`config.mk`:
```
export PLATFORM = ihp-sg13g2
export DESIGN_NAME = rr_burst_arbiter
export DESIGN_NICKNAME = d
export VERILOG_FILES = /design/src/rtl/rr_burst_arbiter.sv
export SDC_FILE = /design/constraint.sdc
export NUM_CORES = 1
export LEC_CHECK = 0
export ABC_AREA = 1
export BUFFER_PORTS_ARGS = -buffer_cell sg13g2_buf_2
export CORE_MARGIN = 24
export CORE_UTILIZATION = 50
export DETAILED_ROUTE_END_ITERATION = 8
export GPL_TIMING_DRIVEN = 0
export MAX_ROUTING_LAYER = Metal4
export PLACE_DENSITY_LB_ADDON = 0.1
export SETUP_SLACK_MARGIN = 0.5
export SLEW_MARGIN = 20
export SYNTH_ARGS = -nofsm -noshare
export SYNTH_HDL_FRONTEND = slang
export SYNTH_SLANG_ARGS = --single-unit
```
`constraint.sdc`:
```
create_clock -name clk -period 1.6 [get_ports clk]
set_input_delay 0.16 -clock clk [delete_from_list [all_inputs] [get_ports clk]]
set_output_delay 0.16 -clock clk [all_outputs]
set_load 0.02 [all_outputs]
```
`src/rtl/rr_burst_arbiter.sv`:
```
// rr_burst_arbiter
// Round-robin arbiter with a per-ownership burst quota. A requester keeps the
// grant while it requests, for at most MAX_BURST consecutive cycles. The
// rotation pointer then moves past it and the grant is handed on at the same
// edge, with no idle cycle in between. All outputs are registered.
module rr_burst_arbiter #(
    parameter int N         = 8,
    parameter int MAX_BURST = 4
) (
    input  logic                 clk,
    input  logic                 rst,
    input  logic [N-1:0]         req,
    output logic [N-1:0]         gnt,
    output logic [$clog2(N)-1:0] gnt_id,
    output logic                 gnt_valid
);

    localparam int          IW   = $clog2(N);
    localparam int          CW   = $clog2(MAX_BURST + 1);
    localparam int unsigned NU   = N;
    localparam logic [CW-1:0] MAXC = CW'(MAX_BURST);

    typedef enum logic {
        S_IDLE,
        S_GRANT
    } state_t;

    state_t         r_state,  w_state_n;
    logic [IW-1:0]  r_owner,  w_owner_n;
    logic [IW-1:0]  r_ptr,    w_ptr_n;
    logic [CW-1:0]  r_cnt,    w_cnt_n;
    logic [N-1:0]   r_gnt,    w_gnt_n;
    logic [IW-1:0]  r_gnt_id, w_gnt_id_n;
    logic           r_gnt_valid, w_gnt_valid_n;
    logic [IW-1:0]  w_owner_inc;

    // Rotated fixed-priority search: the first requesting index at or after p,
    // wrapping from N-1 back to 0. The request vector is rotated so that p
    // lands on bit 0, and the offset of the lowest set bit is added back to p.
    function automatic logic [IW-1:0] f_sel(input logic [N-1:0] r,
                                            input logic [IW-1:0] p);
        logic [N-1:0] rot;
        logic         found;
        int unsigned  off;
        int unsigned  sum;
        rot   = (r >> p) | (r << (NU - int'(p)));
        found = 1'b0;
        off   = 0;
        for (int unsigned k = 0; k < NU; k++) begin
            if (!found && rot[0]) begin
                found = 1'b1;
                off   = k;
            end
            rot = rot >> 1;
        end
        sum = int'(p) + off;
        if (sum >= NU) begin
            sum = sum - NU;
        end
        return IW'(sum);
    endfunction

    // The owner index plus one, wrapping to 0 so that the result never reaches N.
    assign w_owner_inc = (r_owner == IW'(N - 1)) ? '0 : r_owner + 1'b1;

    // Next-state logic: take a grant from idle, hold the burst, or release and hand on
    always_comb begin
        w_state_n     = r_state;
        w_owner_n     = r_owner;
        w_ptr_n       = r_ptr;
        w_cnt_n       = r_cnt;
        w_gnt_n       = '0;
        w_gnt_id_n    = '0;
        w_gnt_valid_n = 1'b0;

        case (r_state)
            S_IDLE: begin
                if (|req) begin
                    w_owner_n = f_sel(req, r_ptr);
                    w_cnt_n   = CW'(1);
                    w_state_n = S_GRANT;
                end
            end
            S_GRANT: begin
                if (req[r_owner] && (r_cnt < MAXC)) begin
                    w_cnt_n = r_cnt + 1'b1;
                end else begin
                    // The search starts just past the owner, so a still-requesting
                    // owner whose quota has run out ranks last among the requesters.
                    w_ptr_n = w_owner_inc;
                    if (|req) begin
                        w_owner_n = f_sel(req, w_owner_inc);
                        w_cnt_n   = CW'(1);
                    end else begin
                        w_owner_n = '0;
                        w_cnt_n   = '0;
                        w_state_n = S_IDLE;
                    end
                end
            end
            default: begin
                w_state_n = S_IDLE;
            end
        endcase

        if (w_state_n == S_GRANT) begin
            w_gnt_n       = N'(1) << w_owner_n;
            w_gnt_id_n    = w_owner_n;
            w_gnt_valid_n = 1'b1;
        end
    end

    // State and output registers with synchronous reset
    always_ff @(posedge clk) begin
        if (rst) begin
            r_state     <= S_IDLE;
            r_owner     <= '0;
            r_ptr       <= '0;
            r_cnt       <= '0;
            r_gnt       <= '0;
            r_gnt_id    <= '0;
            r_gnt_valid <= 1'b0;
        end else begin
            r_state     <= w_state_n;
            r_owner     <= w_owner_n;
            r_ptr       <= w_ptr_n;
            r_cnt       <= w_cnt_n;
            r_gnt       <= w_gnt_n;
            r_gnt_id    <= w_gnt_id_n;
            r_gnt_valid <= w_gnt_valid_n;
        end
    end

    assign gnt       = r_gnt;
    assign gnt_id    = r_gnt_id;
    assign gnt_valid = r_gnt_valid;

endmodule

```
* Word level (Yosys, flattened, before mapping)
Index checks and enable logic that the tools add are counted.
** Storage, ports and cells
- Register bits :: 22
- Input bits :: 10
- Output and inout bits :: 12
- Logic and storage cells :: 148
** Cells by class
- $add $sub $neg :: 8
- Magnitude comparators :: 4
- Equality and inequality tests :: 2
- Shift operators :: 5
- Mux-type cells :: 85
- Bitwise logic cells :: 5
- Reduce and logical (&&, ||, !) cells :: 32
** Operators by type and width (number)
- 32-bit two-way mux :: 17
- 3-bit by 32-bit adder with 32-bit output :: 2
- 32-bit by 4-bit greater-or-equal comparator with 1-bit output, second input constant :: 2
- 8-bit by 32-bit << shifter with 8-bit output :: 2
- 1-bit two-way mux :: 56
- 3-bit two-way mux :: 8
- 8-bit OR :: 2
- 8-bit by 3-bit right shift with 8-bit output :: 2
- 1-bit logical AND :: 15
- 1-bit logical NOT :: 14
- 3-bit one-hot mux with 2 select lines :: 2
- 4-bit by 3-bit subtractor with 5-bit output, first input constant :: 2
- 8-bit OR reduction :: 1
- 1-bit by 3-bit << shifter with 8-bit output, first input constant :: 1
- 3-bit by 1-bit adder with 3-bit output, second input constant :: 2
- 3-bit by 1-bit subtractor with 3-bit output, second input constant :: 2
- 3-bit by 4-bit less-than comparator with 1-bit output, second input constant :: 1
- 1-bit binary-select mux with 3-bit select :: 1
- 3-bit equality test, second input constant :: 1
- 3-bit less-than comparator, second input constant :: 1
- 1-bit inverter :: 3
- 2-bit != test, second input constant :: 1
- 1-bit one-hot mux with 2 select lines :: 1
- 2-bit AND reduction :: 1
- 2-bit OR reduction :: 1

* Depth between registers and ports, before layout
Gate-level depths: netlist (run 1).
- Depth in word-level cells :: 58
- Mapped depth :: 22
- Gate-level depth less buffers :: 21

* Least setup slack after synthesis (run 1)
No wires, ideal clock.
- Path type :: reg-to-reg
- From :: reg r_owner[0]
- To :: reg r_gnt[0], in the netlist gnt[0]
- Library setup time :: 126 ps
- Data arrival time :: 1537 ps
- Data required time :: 1474 ps
- Slack :: -63 ps
- Stages on the path, launching flop included :: 16
- Path buffers :: 1
- Clock period less this slack :: 1663 ps
- Cell sequence :: dfrbpq_1 -> buf_8 -> nand2_2 -> xnor2_1 -> inv_4 -> nand2_1 -> nand3_1 -> nor2_2 -> nand2_2 -> o21ai_1 -> xnor2_1 -> nor2b_2 -> nor2b_2 -> a21oi_2 -> nand3_1 -> nor2_1
** On the way
- Longest elaborated chain between the ends :: 58
- Elaborated cells on any way between the ends :: 75
- Classes of those cells :: 4 x add/sub; 1 x order compare; 1 x eq/ne; 3 x shift; 48 x mux; 2 x bitwise; 16 x reduce/logical
** RTL lines
- start: declaration :: RTL line 29 : logic [IW-1:0] r_owner, w_owner_n;
- start signal: assignment :: RTL line 125 : r_owner <= w_owner_n;
- 3-bit by 1-bit adder with 3-bit output / 3-bit equality test (equally long branches) :: RTL line 64 : assign w_owner_inc = (r_owner == IW'(N - 1)) ? '0 : r_owner + 1'b1;
- 3-bit two-way mux :: RTL line 64
- 4-bit by 3-bit subtractor with 5-bit output :: RTL line 46 : rot = (r >> p) | (r << (NU - int'(p)));
- 8-bit by 32-bit << shifter with 8-bit output :: RTL line 46
- 8-bit OR :: RTL line 46
- 1-bit two-way mux :: RTL line 50 : if (!found && rot[0]) begin
- 1-bit two-way mux :: RTL line 91 : if (|req) begin
- 1-bit two-way mux :: RTL line 85 : if (req[r_owner] && (r_cnt < MAXC)) begin
- (+42 left out)
- 32-bit two-way mux :: RTL line 76 : case (r_state)
- 3-bit by 32-bit adder with 32-bit output :: RTL line 56 : sum = int'(p) + off;
- 32-bit by 4-bit greater-or-equal comparator with 1-bit output / 3-bit by 1-bit subtractor with 3-bit output (equally long branches) :: RTL line 57, 58
- 3-bit two-way mux :: RTL line 57 : if (sum >= NU) begin
- 3-bit two-way mux :: RTL line 91
- 3-bit two-way mux :: RTL line 85
- 3-bit one-hot mux with 2 select lines :: RTL line 76
- 1-bit by 3-bit << shifter with 8-bit output :: RTL line 107 : w_gnt_n = N'(1) << w_owner_n;
- end signal: assignment :: RTL line 128 : r_gnt <= w_gnt_n;
- end: declaration :: RTL line 32 : logic [N-1:0] r_gnt, w_gnt_n;
Parallel ways exist; a longest one is shown, timed or not. The select of a mux whose other input is x is not followed.
A chain may end at the register's enable or synchronous reset.

* Worst setup path in the final report (run 1)
- From :: reg r_ptr[0]
- To :: reg r_gnt[5], in the netlist gnt[5]
** On the way
- Longest elaborated chain between the ends :: 47
- Elaborated cells on any way between the ends :: 55
- Classes of those cells :: 3 x add/sub; 1 x order compare; 3 x shift; 33 x mux; 1 x bitwise; 14 x reduce/logical
** RTL lines
- start: declaration :: RTL line 30 : logic [IW-1:0] r_ptr, w_ptr_n;
- start signal: assignment :: RTL line 126 : r_ptr <= w_ptr_n;
- 4-bit by 3-bit subtractor with 5-bit output :: RTL line 46
- 8-bit by 32-bit << shifter with 8-bit output :: RTL line 46
- 8-bit OR :: RTL line 46
- 1-bit two-way mux :: RTL line 50
- 1-bit two-way mux :: RTL line 78 : if (|req) begin
- 1-bit two-way mux :: RTL line 76
- 1-bit logical NOT :: RTL line 50
- 1-bit logical AND :: RTL line 50
- (+31 left out)
- 32-bit two-way mux :: RTL line 78
- 32-bit two-way mux :: RTL line 76
- 3-bit by 32-bit adder with 32-bit output * :: RTL line 56
- 32-bit by 4-bit greater-or-equal comparator with 1-bit output / 3-bit by 1-bit subtractor with 3-bit output (equally long branches) :: RTL line 57, 58
- 3-bit two-way mux * :: RTL line 57
- 3-bit two-way mux * :: RTL line 78
- 3-bit one-hot mux with 2 select lines * :: RTL line 76
- 1-bit by 3-bit << shifter with 8-bit output * :: RTL line 107
Every way passes the cells marked *; elsewhere a longest branch is shown, timed or not. The select of a mux whose other input is x is not followed.

==> impl_metrics.env, run 1 <==
export IMPL_status="finished with violations"
export IMPL_violations="negative setup slack"
export IMPL_synth_cells=396
export IMPL_die_area_um2=19300
export IMPL_initial_core_util_pct=52.3
export IMPL_place_congestion=0.599
export IMPL_maxSlewViolCount=0
export IMPL_fin_nets=517
export IMPL_core_area_um2=7890
export IMPL_path_clk_slew_ns=0.05
export IMPL_via_per_inst=5.77
export IMPL_grt_pass1_wl_um=16500
export IMPL_drive_gt1_share_pct=34.3
export IMPL_setup_viol=16
export IMPL_gr_total_overflow=0
export IMPL_setup_ws_ns=-0.444
export IMPL_place_hpwl_um=6790
export IMPL_drv_fanout=0
export IMPL_drv_cap=0
export IMPL_rr_worst_depth=18
export IMPL_num_antenna_cells=0
export IMPL_p_total_w=0.00509
export IMPL_grt_use_total_pct=9.89
export IMPL_numPortBuffers=21
export IMPL_cts_max_path_buffers=2
export IMPL_ys_ff_latch=21
export IMPL_ys_warnings_count=1
export IMPL_swShare_pct=46.8
export IMPL_cts_buffers=5
export IMPL_power_share_clock_pct=4.8
export IMPL_end_kind="flop"
export IMPL_cts_sinks=21
export IMPL_skew_ns=0.0104
export IMPL_final_cells=508
export IMPL_startpoint_type="flop"
export IMPL_rsz0062_at_grt="yes"
export IMPL_slew_headroom_pct=89.4
export IMPL_pin_count=22
export IMPL_crit_type="flop to flop"
export IMPL_synth_top_area_share_pct=24.9
export IMPL_netlist_area_um2=4130
export IMPL_tightest_slew_ns=0.267
export IMPL_first_global_vias=2801
export IMPL_seq_area_frac_synth_pct=24.9
export IMPL_hp_class="input port to flop"
export IMPL_p_switching_w=0.00238
export IMPL_final_util_pct=72.0
export IMPL_grt_max_degree=9
export IMPL_area_growth_pct=37.7
export IMPL_clk_latency_ns=0.19
export IMPL_drt_first_iter_violations=253
export IMPL_die_x_um=139
export IMPL_period_share_pct=128
export IMPL_wl_per_cell_um=20.4
export IMPL_r2r_end="gnt[5]$_SDFF_PP0_"
export IMPL_power_density_nw_per_um2=896
export IMPL_yosys_area_top_type="dfrbpq_1"
export IMPL_vias=2932
export IMPL_r2r_start="r_ptr[0]$_SDFFE_PP0P_"
export IMPL_power_leakage_nw=172
export IMPL_crit_fanout=6
export IMPL_drtAntennaViolNets=0
export IMPL_drc_errors=0
export IMPL_nFillCells=422
export IMPL_pre_cts_ws_ns=-0.543
export IMPL_crit_required_ns=1.65
export IMPL_clockRootBuffer="buf_4"
export IMPL_n_tap_cell=0
export IMPL_num_rows=23
export IMPL_firstDrtPassIters=4
export IMPL_p_int_w=0.00271
export IMPL_placed_area_um2=4550
export IMPL_fmax_mhz=489
export IMPL_yosys_top_cells_area="dfrbpq_1 (25%), nand2_1 (22%), nand3_1 (13%)"
export IMPL_dp_cells=446
export IMPL_r2r_slack_ns=-0.44
export IMPL_cts_tree="built"
export IMPL_htreeDepth=2
export IMPL_syn_avg_cell_area_um2=10.4
export IMPL_design_area_um2=5680
export IMPL_antenna_found_initial=0
export IMPL_p_comb_share_pct=75.7
export IMPL_die_h_um=139
export IMPL_routed_wl_um=10300
export IMPL_seqPwrFrac_pct=19.4
export IMPL_holdPathEnd="r_owner[2]$_SDFF_PP0_"
export IMPL_critPathArrivalTime_ns=2.10
export IMPL_period_needed_ns=2.04
export IMPL_ys_types=28
export IMPL_hold_viol_final=0
export IMPL_min_path_cells=2
export IMPL_ir_drop_v=0.0169
export IMPL_hp_start="rst"
[area by class of cell]
cell class	instances	area, um2	share of cell area (%)
multi-input cells	329	3120	54.9
flip-flops and latches	21	1030	18.2
repair buffers	84	862	15.2
inverters	38	241	4.25
plain buffers	7	183	3.22
tie cells	21	152	2.68
clock buffers	5	72.6	1.28
clock inverters	3	16.3	0.287
[synth_stat cells]
| master | number |
|---|---|
| nor2_2 | 8 |
| o21ai_1 | 12 |
| inv_4 | 1 |
| nand3b_1 | 2 |
| xor2_1 | 2 |
| nor2b_1 | 9 |
| nor2b_2 | 5 |
| nor2_1 | 49 |
| buf_2 | 2 |
| inv_1 | 34 |
| nand2_1 | 125 |
| nand2b_1 | 10 |
| buf_8 | 1 |
| buf_4 | 3 |
| dfrbpq_1 | 21 |
| a22oi_1 | 1 |
| and2_1 | 1 |
| nand3_1 | 60 |
| nand2_2 | 9 |
| inv_2 | 3 |
| xnor2_1 | 5 |
| a21oi_2 | 2 |
| buf_1 | 1 |
| nor4_1 | 1 |
| nand4_1 | 1 |
| a21oi_1 | 19 |
| tiehi | 1 |
| nor3_1 | 8 |
[critical path, cell delays in order (launching register included)]
cell and delay, ns:
dfrbpq_1 0.18, buf_8 0.09, nor2_2 0.14, buf_1 0.12
nor2_2 0.06, inv_1 0.06, a21oi_1 0.04, nand2_1 0.04
nand3_1 0.16, a21oi_1 0.12, nand3_1 0.10, nand2_2 0.07
nor2_2 0.04, nor2_2 0.10, nand3_1 0.12, nand3_1 0.09
buf_1 0.10, nand3_1 0.15, nor3_2 0.12
[worst max path at each step]
stage	endpoint	startpoint	slack (ns)
after floorplan	gnt[0]$_SDFF_PP0_	r_owner[0]$_SDFF_PP0_	-0.06
after global placement	gnt[3]$_SDFF_PP0_	r_owner[0]$_SDFF_PP0_	-0.36
after detailed placement	gnt[2]$_SDFF_PP0_	r_ptr[1]$_SDFFE_PP0P_	-0.54
after CTS	gnt[5]$_SDFF_PP0_	r_owner[0]$_SDFF_PP0_	-0.25
after global routing	gnt[5]$_SDFF_PP0_	r_ptr[0]$_SDFFE_PP0P_	-0.57
final	gnt[5]$_SDFF_PP0_	r_ptr[0]$_SDFFE_PP0P_	-0.44
[per-layer routing]
| metal | part of all wire [%] | routed length, um | GRT usage, % |
|---|---|---|---|
| Metal5 | 0 | 0 | - |
| Metal4 | 5.6 | 575 | 0.119 |
| Metal3 | 38 | 3920 | 9.81 |
| Metal2 | 57 | 5850 | 19.8 |
[kinds of logic after synthesis]
family	count (synthesis)	synth area share, %
xor+xnor	7	2.46
buf+inv	45	7.52
flops	21	24.9
simple gates	288	57.1
other cells	1	0.176
compound gates	34	7.78
[cell usage in the layout, fill, tap and decap left out, types with 6 or more instances in the layout]
cell / synthesis / routed
nor2_1: 49 / 25
inv_2: 3 / 7
buf_8: 1 / 9
inv_1: 34 / 30
buf_2: 2 / 27
nand2_2: 9 / 60
buf_1: 1 / 46
tiehi: 1 / 21
nor2_2: 8 / 32
o21ai_1: 12 / 12
nand2b_1: 10 / 10
nor2b_1: 9 / 6
buf_4: 3 / 10
dfrbpq_1: 21 / 19
a21oi_1: 19 / 16
nor2b_2: 5 / 8
nor3_2: 0 / 6
nand2_1: 125 / 74
nand3_1: 60 / 60
[registers in the layout (all words and copies together) (netlist names)]
| register | count |
|---|---|
| gnt | 8 |
| r_state | 1 |
| gnt_id | 3 |
| r_owner | 3 |
| r_cnt | 3 |
| r_ptr | 3 |
[stage by stage]
stage | hold slack (ns) | setup TNS (ns)
after CTS | 0.158 | -3.18
after detailed placement | 0.325 | -6.72
after floorplan | 0.213 | -0.556
final | 0.170 | -5.42
after global routing | 0.170 | -7.83
after global placement | 0.321 | -4.24
[power by group through the flow]
stage                     logic (W)  registers (W)  clock network (W)
after detailed placement    0.00265       0.000992                  0
after global routing        0.00423       0.000998           0.000278
final                       0.00385       0.000989           0.000247
after CTS                   0.00347       0.000988           0.000256
after global placement      0.00259       0.000987                  0
after floorplan             0.00203        0.00104                  0
[what timing repair did]
| action | 4_1_cts | 5_1_grt |
|---|---|---|
| gates resized for setup | 102 | 27 |
| hold buffers | 0 | 0 |
| endpoints found under the setup margin | 20 | 20 |
| setup buffers | 40 | 14 |
| pin swaps | 58 | 25 |
Note: power is estimated with default switching activity, not from simulation.
==> run 2, diff against run 1 <==
--- a/config.mk
+++ b/config.mk
@@ -9,6 +9,7 @@
 export BUFFER_PORTS_ARGS = -buffer_cell sg13g2_buf_2
 export CORE_MARGIN = 24
 export CORE_UTILIZATION = 50
+export CTS_BUF_LIST = sg13g2_buf_8
 export DETAILED_ROUTE_END_ITERATION = 8
 export GPL_TIMING_DRIVEN = 0
 export MAX_ROUTING_LAYER = Metal4
==> impl_metrics.env, run 2 (synthesized netlist as in run 1, its figures left out) <==
export IMPL_status="finished with violations"
export IMPL_violations="negative setup slack"
export IMPL_crit_required_ns=1.60
export IMPL_ir_drop_v=0.0131
export IMPL_nFillCells=417
export IMPL_grt_max_degree=9
export IMPL_die_area_um2=19300
export IMPL_num_antenna_cells=0
export IMPL_cts_max_path_buffers=2
export IMPL_clockRootBuffer="buf_8"
export IMPL_hp_class="input port to flop"
export IMPL_die_x_um=139
export IMPL_max_stage_delay_ns=0.18
export IMPL_firstDrtPassIters=4
export IMPL_hold_viol_final=0
export IMPL_slew_headroom_pct=89.5
export IMPL_drive_gt1_share_pct=31.7
export IMPL_gr_total_overflow=0
export IMPL_skew_ns=0.00539
export IMPL_pin_count=22
export IMPL_power_leakage_nw=169
export IMPL_worst_path_max_delay_cell="dfrbpq_1"
export IMPL_cts_tree="built"
export IMPL_clk_latency_ns=0.14
export IMPL_power_density_nw_per_um2=907
export IMPL_initial_core_util_pct=52.3
export IMPL_fin_nets=529
export IMPL_multiInputGateArea_um2=3100
export IMPL_drv_fanout=0
export IMPL_wl_per_cell_um=19.9
export IMPL_core_area_um2=7890
export IMPL_numPortBuffers=21
export IMPL_place_congestion=0.599
export IMPL_path_clk_slew_ns=0.03
export IMPL_place_hpwl_um=6790
export IMPL_drc_errors=0
export IMPL_pre_cts_ws_ns=-0.543
export IMPL_end_kind="flop"
export IMPL_num_rows=23
export IMPL_tightest_slew_ns=0.262
export IMPL_grt_use_total_pct=9.99
export IMPL_routed_wl_um=10300
export IMPL_setup_viol=14
export IMPL_drv_cap=0
export IMPL_crit_type="flop to flop"
export IMPL_vias=2905
export IMPL_antenna_found_initial=0
export IMPL_largest_reg_flops=8
export IMPL_n_tap_cell=0
export IMPL_fmax_mhz=496
export IMPL_via_per_inst=5.59
export IMPL_setup_ws_ns=-0.417
export IMPL_period_needed_ns=2.02
export IMPL_startpoint_type="flop"
export IMPL_die_h_um=139
export IMPL_path_cells="buf_8 > buf_8 > buf_16 > nand2_2 > nand3_1 > buf_1 > buf_1 > buf_1 > nand3_1 > nand2_2 > nor2_2 > nand2_2 > nand2_1 > nand2b_1 > nand2_2 > nor2_2 > nor2b_2 > nand3_1 > nand2_1 > nor2b_2 > nor2b_2 > nand3_1 > nor3_2"
export IMPL_final_common_cell="nand2_1"
export IMPL_first_global_vias=2834
export IMPL_drtAntennaViolNets=0
export IMPL_cts_buffers=5
export IMPL_crit_fanout=8
export IMPL_rsz0062_at_grt="yes"
export IMPL_area_growth_pct=39.6
export IMPL_period_share_pct=126
export IMPL_cts_sinks=21
export IMPL_maxSlewViolCount=0
export IMPL_htreeDepth=2
export IMPL_grt_pass1_wl_um=16700
export IMPL_final_cell_mix="nand2_1 (75), nand3_1 (60), nand2_2 (59), buf_1 (59), inv_1 (33)"
export IMPL_drt_first_iter_violations=270
export IMPL_whs_ns=0.222
export IMPL_regArea_um2=1030
export IMPL_critPathArrivalTime_ns=2.02
==> run 2: cell count changes in the layout (fill, tap and decap cells not counted), moves of 2 or more <==
cell and change:
buf_1 +13, buf_8 +6, nor2_2 -4, inv_1 +3, inv_4 -2, buf_4 -5
nor2_1 +4
==> run 2: layout make-up <==
| type | instances | share of cell area [%] |
|---|---|---|
| Buffer | 7 | 2.80 |
| Clock buffer | 5 | 2.05 |
| Clock inverter | 3 | 0.284 |
| Inverter | 38 | 3.97 |
| Multi-Input combinational cell | 329 | 53.8 |
| Sequential cell | 21 | 18.0 |
| Tie cell | 21 | 2.65 |
| Timing Repair Buffer | 96 | 16.4 |
==> run 2: metrics by stage <==
stage / cells / instance area [um2] / util, % / setup TNS, ns / power, W
2_1_floorplan: 416 / 4300 / - / -0.556 / 0.00307
3_3_place_gp: 437 / 4490 / 56.9 / -4.24 / 0.00358
3_5_place_dp: 446 / 4550 / 57.7 / -6.72 / 0.00365
4_1_cts: 498 / 5540 / 70.3 / -3.26 / 0.00489
5_1_grt: 520 / 5760 / 73.0 / -7.47 / 0.00565
6_report: 520 / 5760 / 73.0 / -5.11 / 0.00522
==> run 2: path summary, 6_finish.rpt <==
check,startpoint,slack (ns),cells past startpoint,end
setup reg to reg,r_owner[0]$_SDFF_PP0_,-0.42,23,gnt[5]$_SDFF_PP0_
hold / removal,rst,0.22,2,r_owner[2]$_SDFF_PP0_
setup / recovery,r_owner[0]$_SDFF_PP0_,-0.42,23,gnt[5]$_SDFF_PP0_
hold reg to reg,r_cnt[1]$_SDFFE_PP0P_,0.33,2,r_cnt[2]$_SDFFE_PP0P_
==> run 2: repair_timing <==
item	4_1_cts	5_1_grt
pin swaps	53	22
setup buffers	44	22
endpoints found under the hold margin	0	0
gates cloned	0	0
setup endpoints to repair	20	20
hold buffers	0	0
gates resized for setup	102	17
==> run 2: routing by layer <==
layer   part of all wire [%]  wire length (um)  vias to the layer above  track usage, %
Metal5                     0                 0                        -               -
Metal4                   6.3               647                        0          0.0712
Metal1                     -                 -                     1501               -
Metal3                    38              3950                      106            9.88
Metal2                    55              5720                     1298            20.0
==> run 2: report_power, final <==
group          internal [W]  switching, W
combinational       0.00165       0.00220
clock              0.000236      0.000144
sequential         0.000939     0.0000556
total               0.00283       0.00240
==> run 2: critical path, delay by kind of cell (launching register included) <==
family	cells	cell delay, ns
flip-flops	1	0.18
AND/OR/NAND/NOR	17	1.23
buffers and inverters	6	0.47
==> run 3, diff against run 2 <==
--- a/config.mk
+++ b/config.mk
@@ -5,7 +5,6 @@
 export SDC_FILE = /design/constraint.sdc
 export NUM_CORES = 1
 export LEC_CHECK = 0
-export ABC_AREA = 1
 export BUFFER_PORTS_ARGS = -buffer_cell sg13g2_buf_2
 export CORE_MARGIN = 24
 export CORE_UTILIZATION = 50
==> impl_metrics.env, run 3 <==
export IMPL_rr_worst_depth=16
export IMPL_synth_ff_type="dfrbpq_1"
export IMPL_drtAntennaViolNets=0
export IMPL_core_area_um2=8580
export IMPL_tightest_slew_ns=0.252
export IMPL_hp_class="input port to flop"
export IMPL_min_path_cells=2
export IMPL_firstDrtPassIters=4
export IMPL_synthSimpleGateAreaFrac_pct=26.2
export IMPL_netlist_area_um2=4510
export IMPL_final_cell_mix="buf_2 (43), buf_1 (37), mux2_1 (37)"
export IMPL_ys_ff_latch=21
export IMPL_fmax_mhz=466
export IMPL_seqPwrFrac_pct=22.2
export IMPL_drc_errors=0
export IMPL_grt_max_degree=9
export IMPL_gr_total_overflow=0
export IMPL_num_antenna_cells=0
export IMPL_yosys_top_cells_area="dfrbpq_1 (23%), mux2_1 (15%), mux4_1 (9.3%)"
export IMPL_status="finished with violations"
export IMPL_clockRootBuffer="buf_8"
export IMPL_drv_fanout=0
export IMPL_cts_buffers=5
export IMPL_place_congestion=0.564
export IMPL_startpoint_type="flop"
export IMPL_setup_viol=14
export IMPL_yosys_area_top_type="dfrbpq_1"
export IMPL_die_x_um=143
export IMPL_period_needed_ns=2.14
export IMPL_maxSlewViolCount=0
export IMPL_crit_fanout=6
export IMPL_synth_comb_area_leader="simple AND/OR/NAND/NOR gates"
export IMPL_fin_nets=415
export IMPL_violations="negative setup slack"
export IMPL_synthTopCellsByCount="mux2_1 (38), nor2_1 (23), dfrbpq_1 (21), nand2_1 (19), a21oi_1 (17)"
export IMPL_yosysMostFrequentCell="mux2_1"
export IMPL_synth_xor_xnor_area_share_pct=3.22
export IMPL_slew_headroom_pct=90.0
export IMPL_p_comb_share_pct=69.0
export IMPL_ys_warnings_count=1
export IMPL_routed_wl_um=9930
export IMPL_n_tap_cell=0
export IMPL_power_share_clock_pct=8.7
export IMPL_die_h_um=143
export IMPL_num_rows=24
export IMPL_first_global_vias=2447
export IMPL_wl_per_cell_um=24.5
export IMPL_hold_viol_final=0
export IMPL_cts_tree="built"
export IMPL_p_switching_w=0.00147
export IMPL_antenna_found_initial=0
export IMPL_grt_pass1_wl_um=15700
export IMPL_end_kind="flop"
export IMPL_critPathArrivalTime_ns=2.17
export IMPL_final_util_pct=69.2
export IMPL_whs_ns=0.184
export IMPL_place_hpwl_um=7330
export IMPL_pin_count=22
export IMPL_final_cells=406
export IMPL_grt_use_total_pct=9.33
export IMPL_syn_avg_cell_area_um2=15.4
export IMPL_final_common_cell="buf_2"
export IMPL_setup_ws_ns=-0.544
export IMPL_area_growth_pct=31.8
export IMPL_htreeDepth=2
export IMPL_initial_core_util_pct=52.6
export IMPL_p_int_w=0.00278
export IMPL_cts_max_path_buffers=2
export IMPL_ir_drop_v=0.00887
export IMPL_synth_top_area_share_pct=22.8
export IMPL_crit_required_ns=1.62
export IMPL_drt_first_iter_violations=211
export IMPL_synth_area_mux_share_pct=25.5
export IMPL_power_leakage_nw=219
export IMPL_die_area_um2=20400
export IMPL_clk_latency_ns=0.14
export IMPL_ys_types=38
export IMPL_p_total_w=0.00425
export IMPL_seq_area_frac_synth_pct=22.8
export IMPL_largest_reg_flops=8
export IMPL_power_density_nw_per_um2=716
export IMPL_via_per_inst=6.08
export IMPL_dp_cells=353
export IMPL_drv_cap=0
export IMPL_skew_ns=0.00116
export IMPL_ctsHoldBuffers=0
export IMPL_drive_gt1_share_pct=28.8
export IMPL_period_share_pct=134
export IMPL_crit_type="flop to flop"
export IMPL_rsz0062_at_grt="yes"
export IMPL_vias=2469
export IMPL_numPortBuffers=20
export IMPL_cts_sinks=21
export IMPL_path_clk_slew_ns=0.03
export IMPL_swShare_pct=34.7
export IMPL_synth_compound_area_share_pct=10.4
export IMPL_synth_cells=293
[run 3: changes by cell type after synthesis, sizes merged, moves of 11 or more]
cell,delta
mux2,+40
buf,+18
inv,-25
nor2,-33
nand3,-55
mux4,+11
nand2,-112
[run 3: cells by family (layout without fill, tap and decap cells)]
group	Yosys count	in the layout
other	1	21
DFF	21	21
and+or+nand+nor	127	127
xor gates and xnor gates	10	10
AOI/OAI and AO/OA	45	45
muxes	51	51
buffers and inverters	38	131
[run 3: final cells by class]
type                    instances  area, um2
tie cells                      21        152
multi-input cells             233       3060
fillers                       399       2640
repair buffers                 85        953
plain buffers                  25        528
clock buffers                   5        118
clock inverters                 3       16.3
inverters                      13       76.2
flip-flops and latches         21       1030
[run 3: final timing paths]
kind                                             from  slack (ns)                    end
worst min-delay path                              rst        0.18  r_cnt[2]$_SDFFE_PP0P_
worst max-delay path            r_owner[1]$_SDFF_PP0_       -0.54      gnt[2]$_SDFF_PP0_
worst max register to register  r_owner[1]$_SDFF_PP0_       -0.54      gnt[2]$_SDFF_PP0_
worst min register to register  r_cnt[2]$_SDFFE_PP0P_        0.33  r_cnt[2]$_SDFFE_PP0P_
[run 3: metrics by stage]
step	TNS, ns	area [um2]	setup WS (ns)
floorplan	-1.21	4680	-0.133
global placement	-5.78	4870	-0.491
detailed placement	-11.42	5010	-0.888
CTS	-4.94	5820	-0.417
global route	-8.26	5940	-0.631
finish	-7.05	5940	-0.544
[run 3: repair_timing]
item                                    CTS  global route
resized for setup                        59            11
pin swaps                                30            11
endpoints found under the setup margin   20            21
setup buffers                            36             9
[run 3: power groups by stage]
stage               registers (W)  logic, W  clock network, W
floorplan                0.000996   0.00175                 0
global placement         0.000953   0.00216                 0
detailed placement       0.000954   0.00223                 0
CTS                      0.000947   0.00275          0.000380
global route             0.000954   0.00315          0.000405
finish                   0.000946   0.00294          0.000371
[run 3: critical path: stages (launching register included)]
cell      delay, ns
dfrbpq_2       0.20
buf_16         0.08
buf_4          0.11
mux2_1         0.17
mux2_1         0.14
a221oi_1       0.20
buf_2          0.15
a21oi_1        0.07
a22oi_1        0.10
buf_2          0.12
buf_1          0.07
o21ai_1        0.07
and3_1         0.09
o21ai_1        0.13
and3_1         0.17
buf_8          0.09
and2_1         0.08
[run 3: layer usage]
layer   wire (um)  GRT usage [%]  up-vias  share of wire (%)
Metal2       5330           17.7     1092                 54
Metal1          -              -     1278                  -
Metal5          0              -        -                  0
Metal4        560          0.115        0                5.6
Metal3       4040           9.96       99                 41
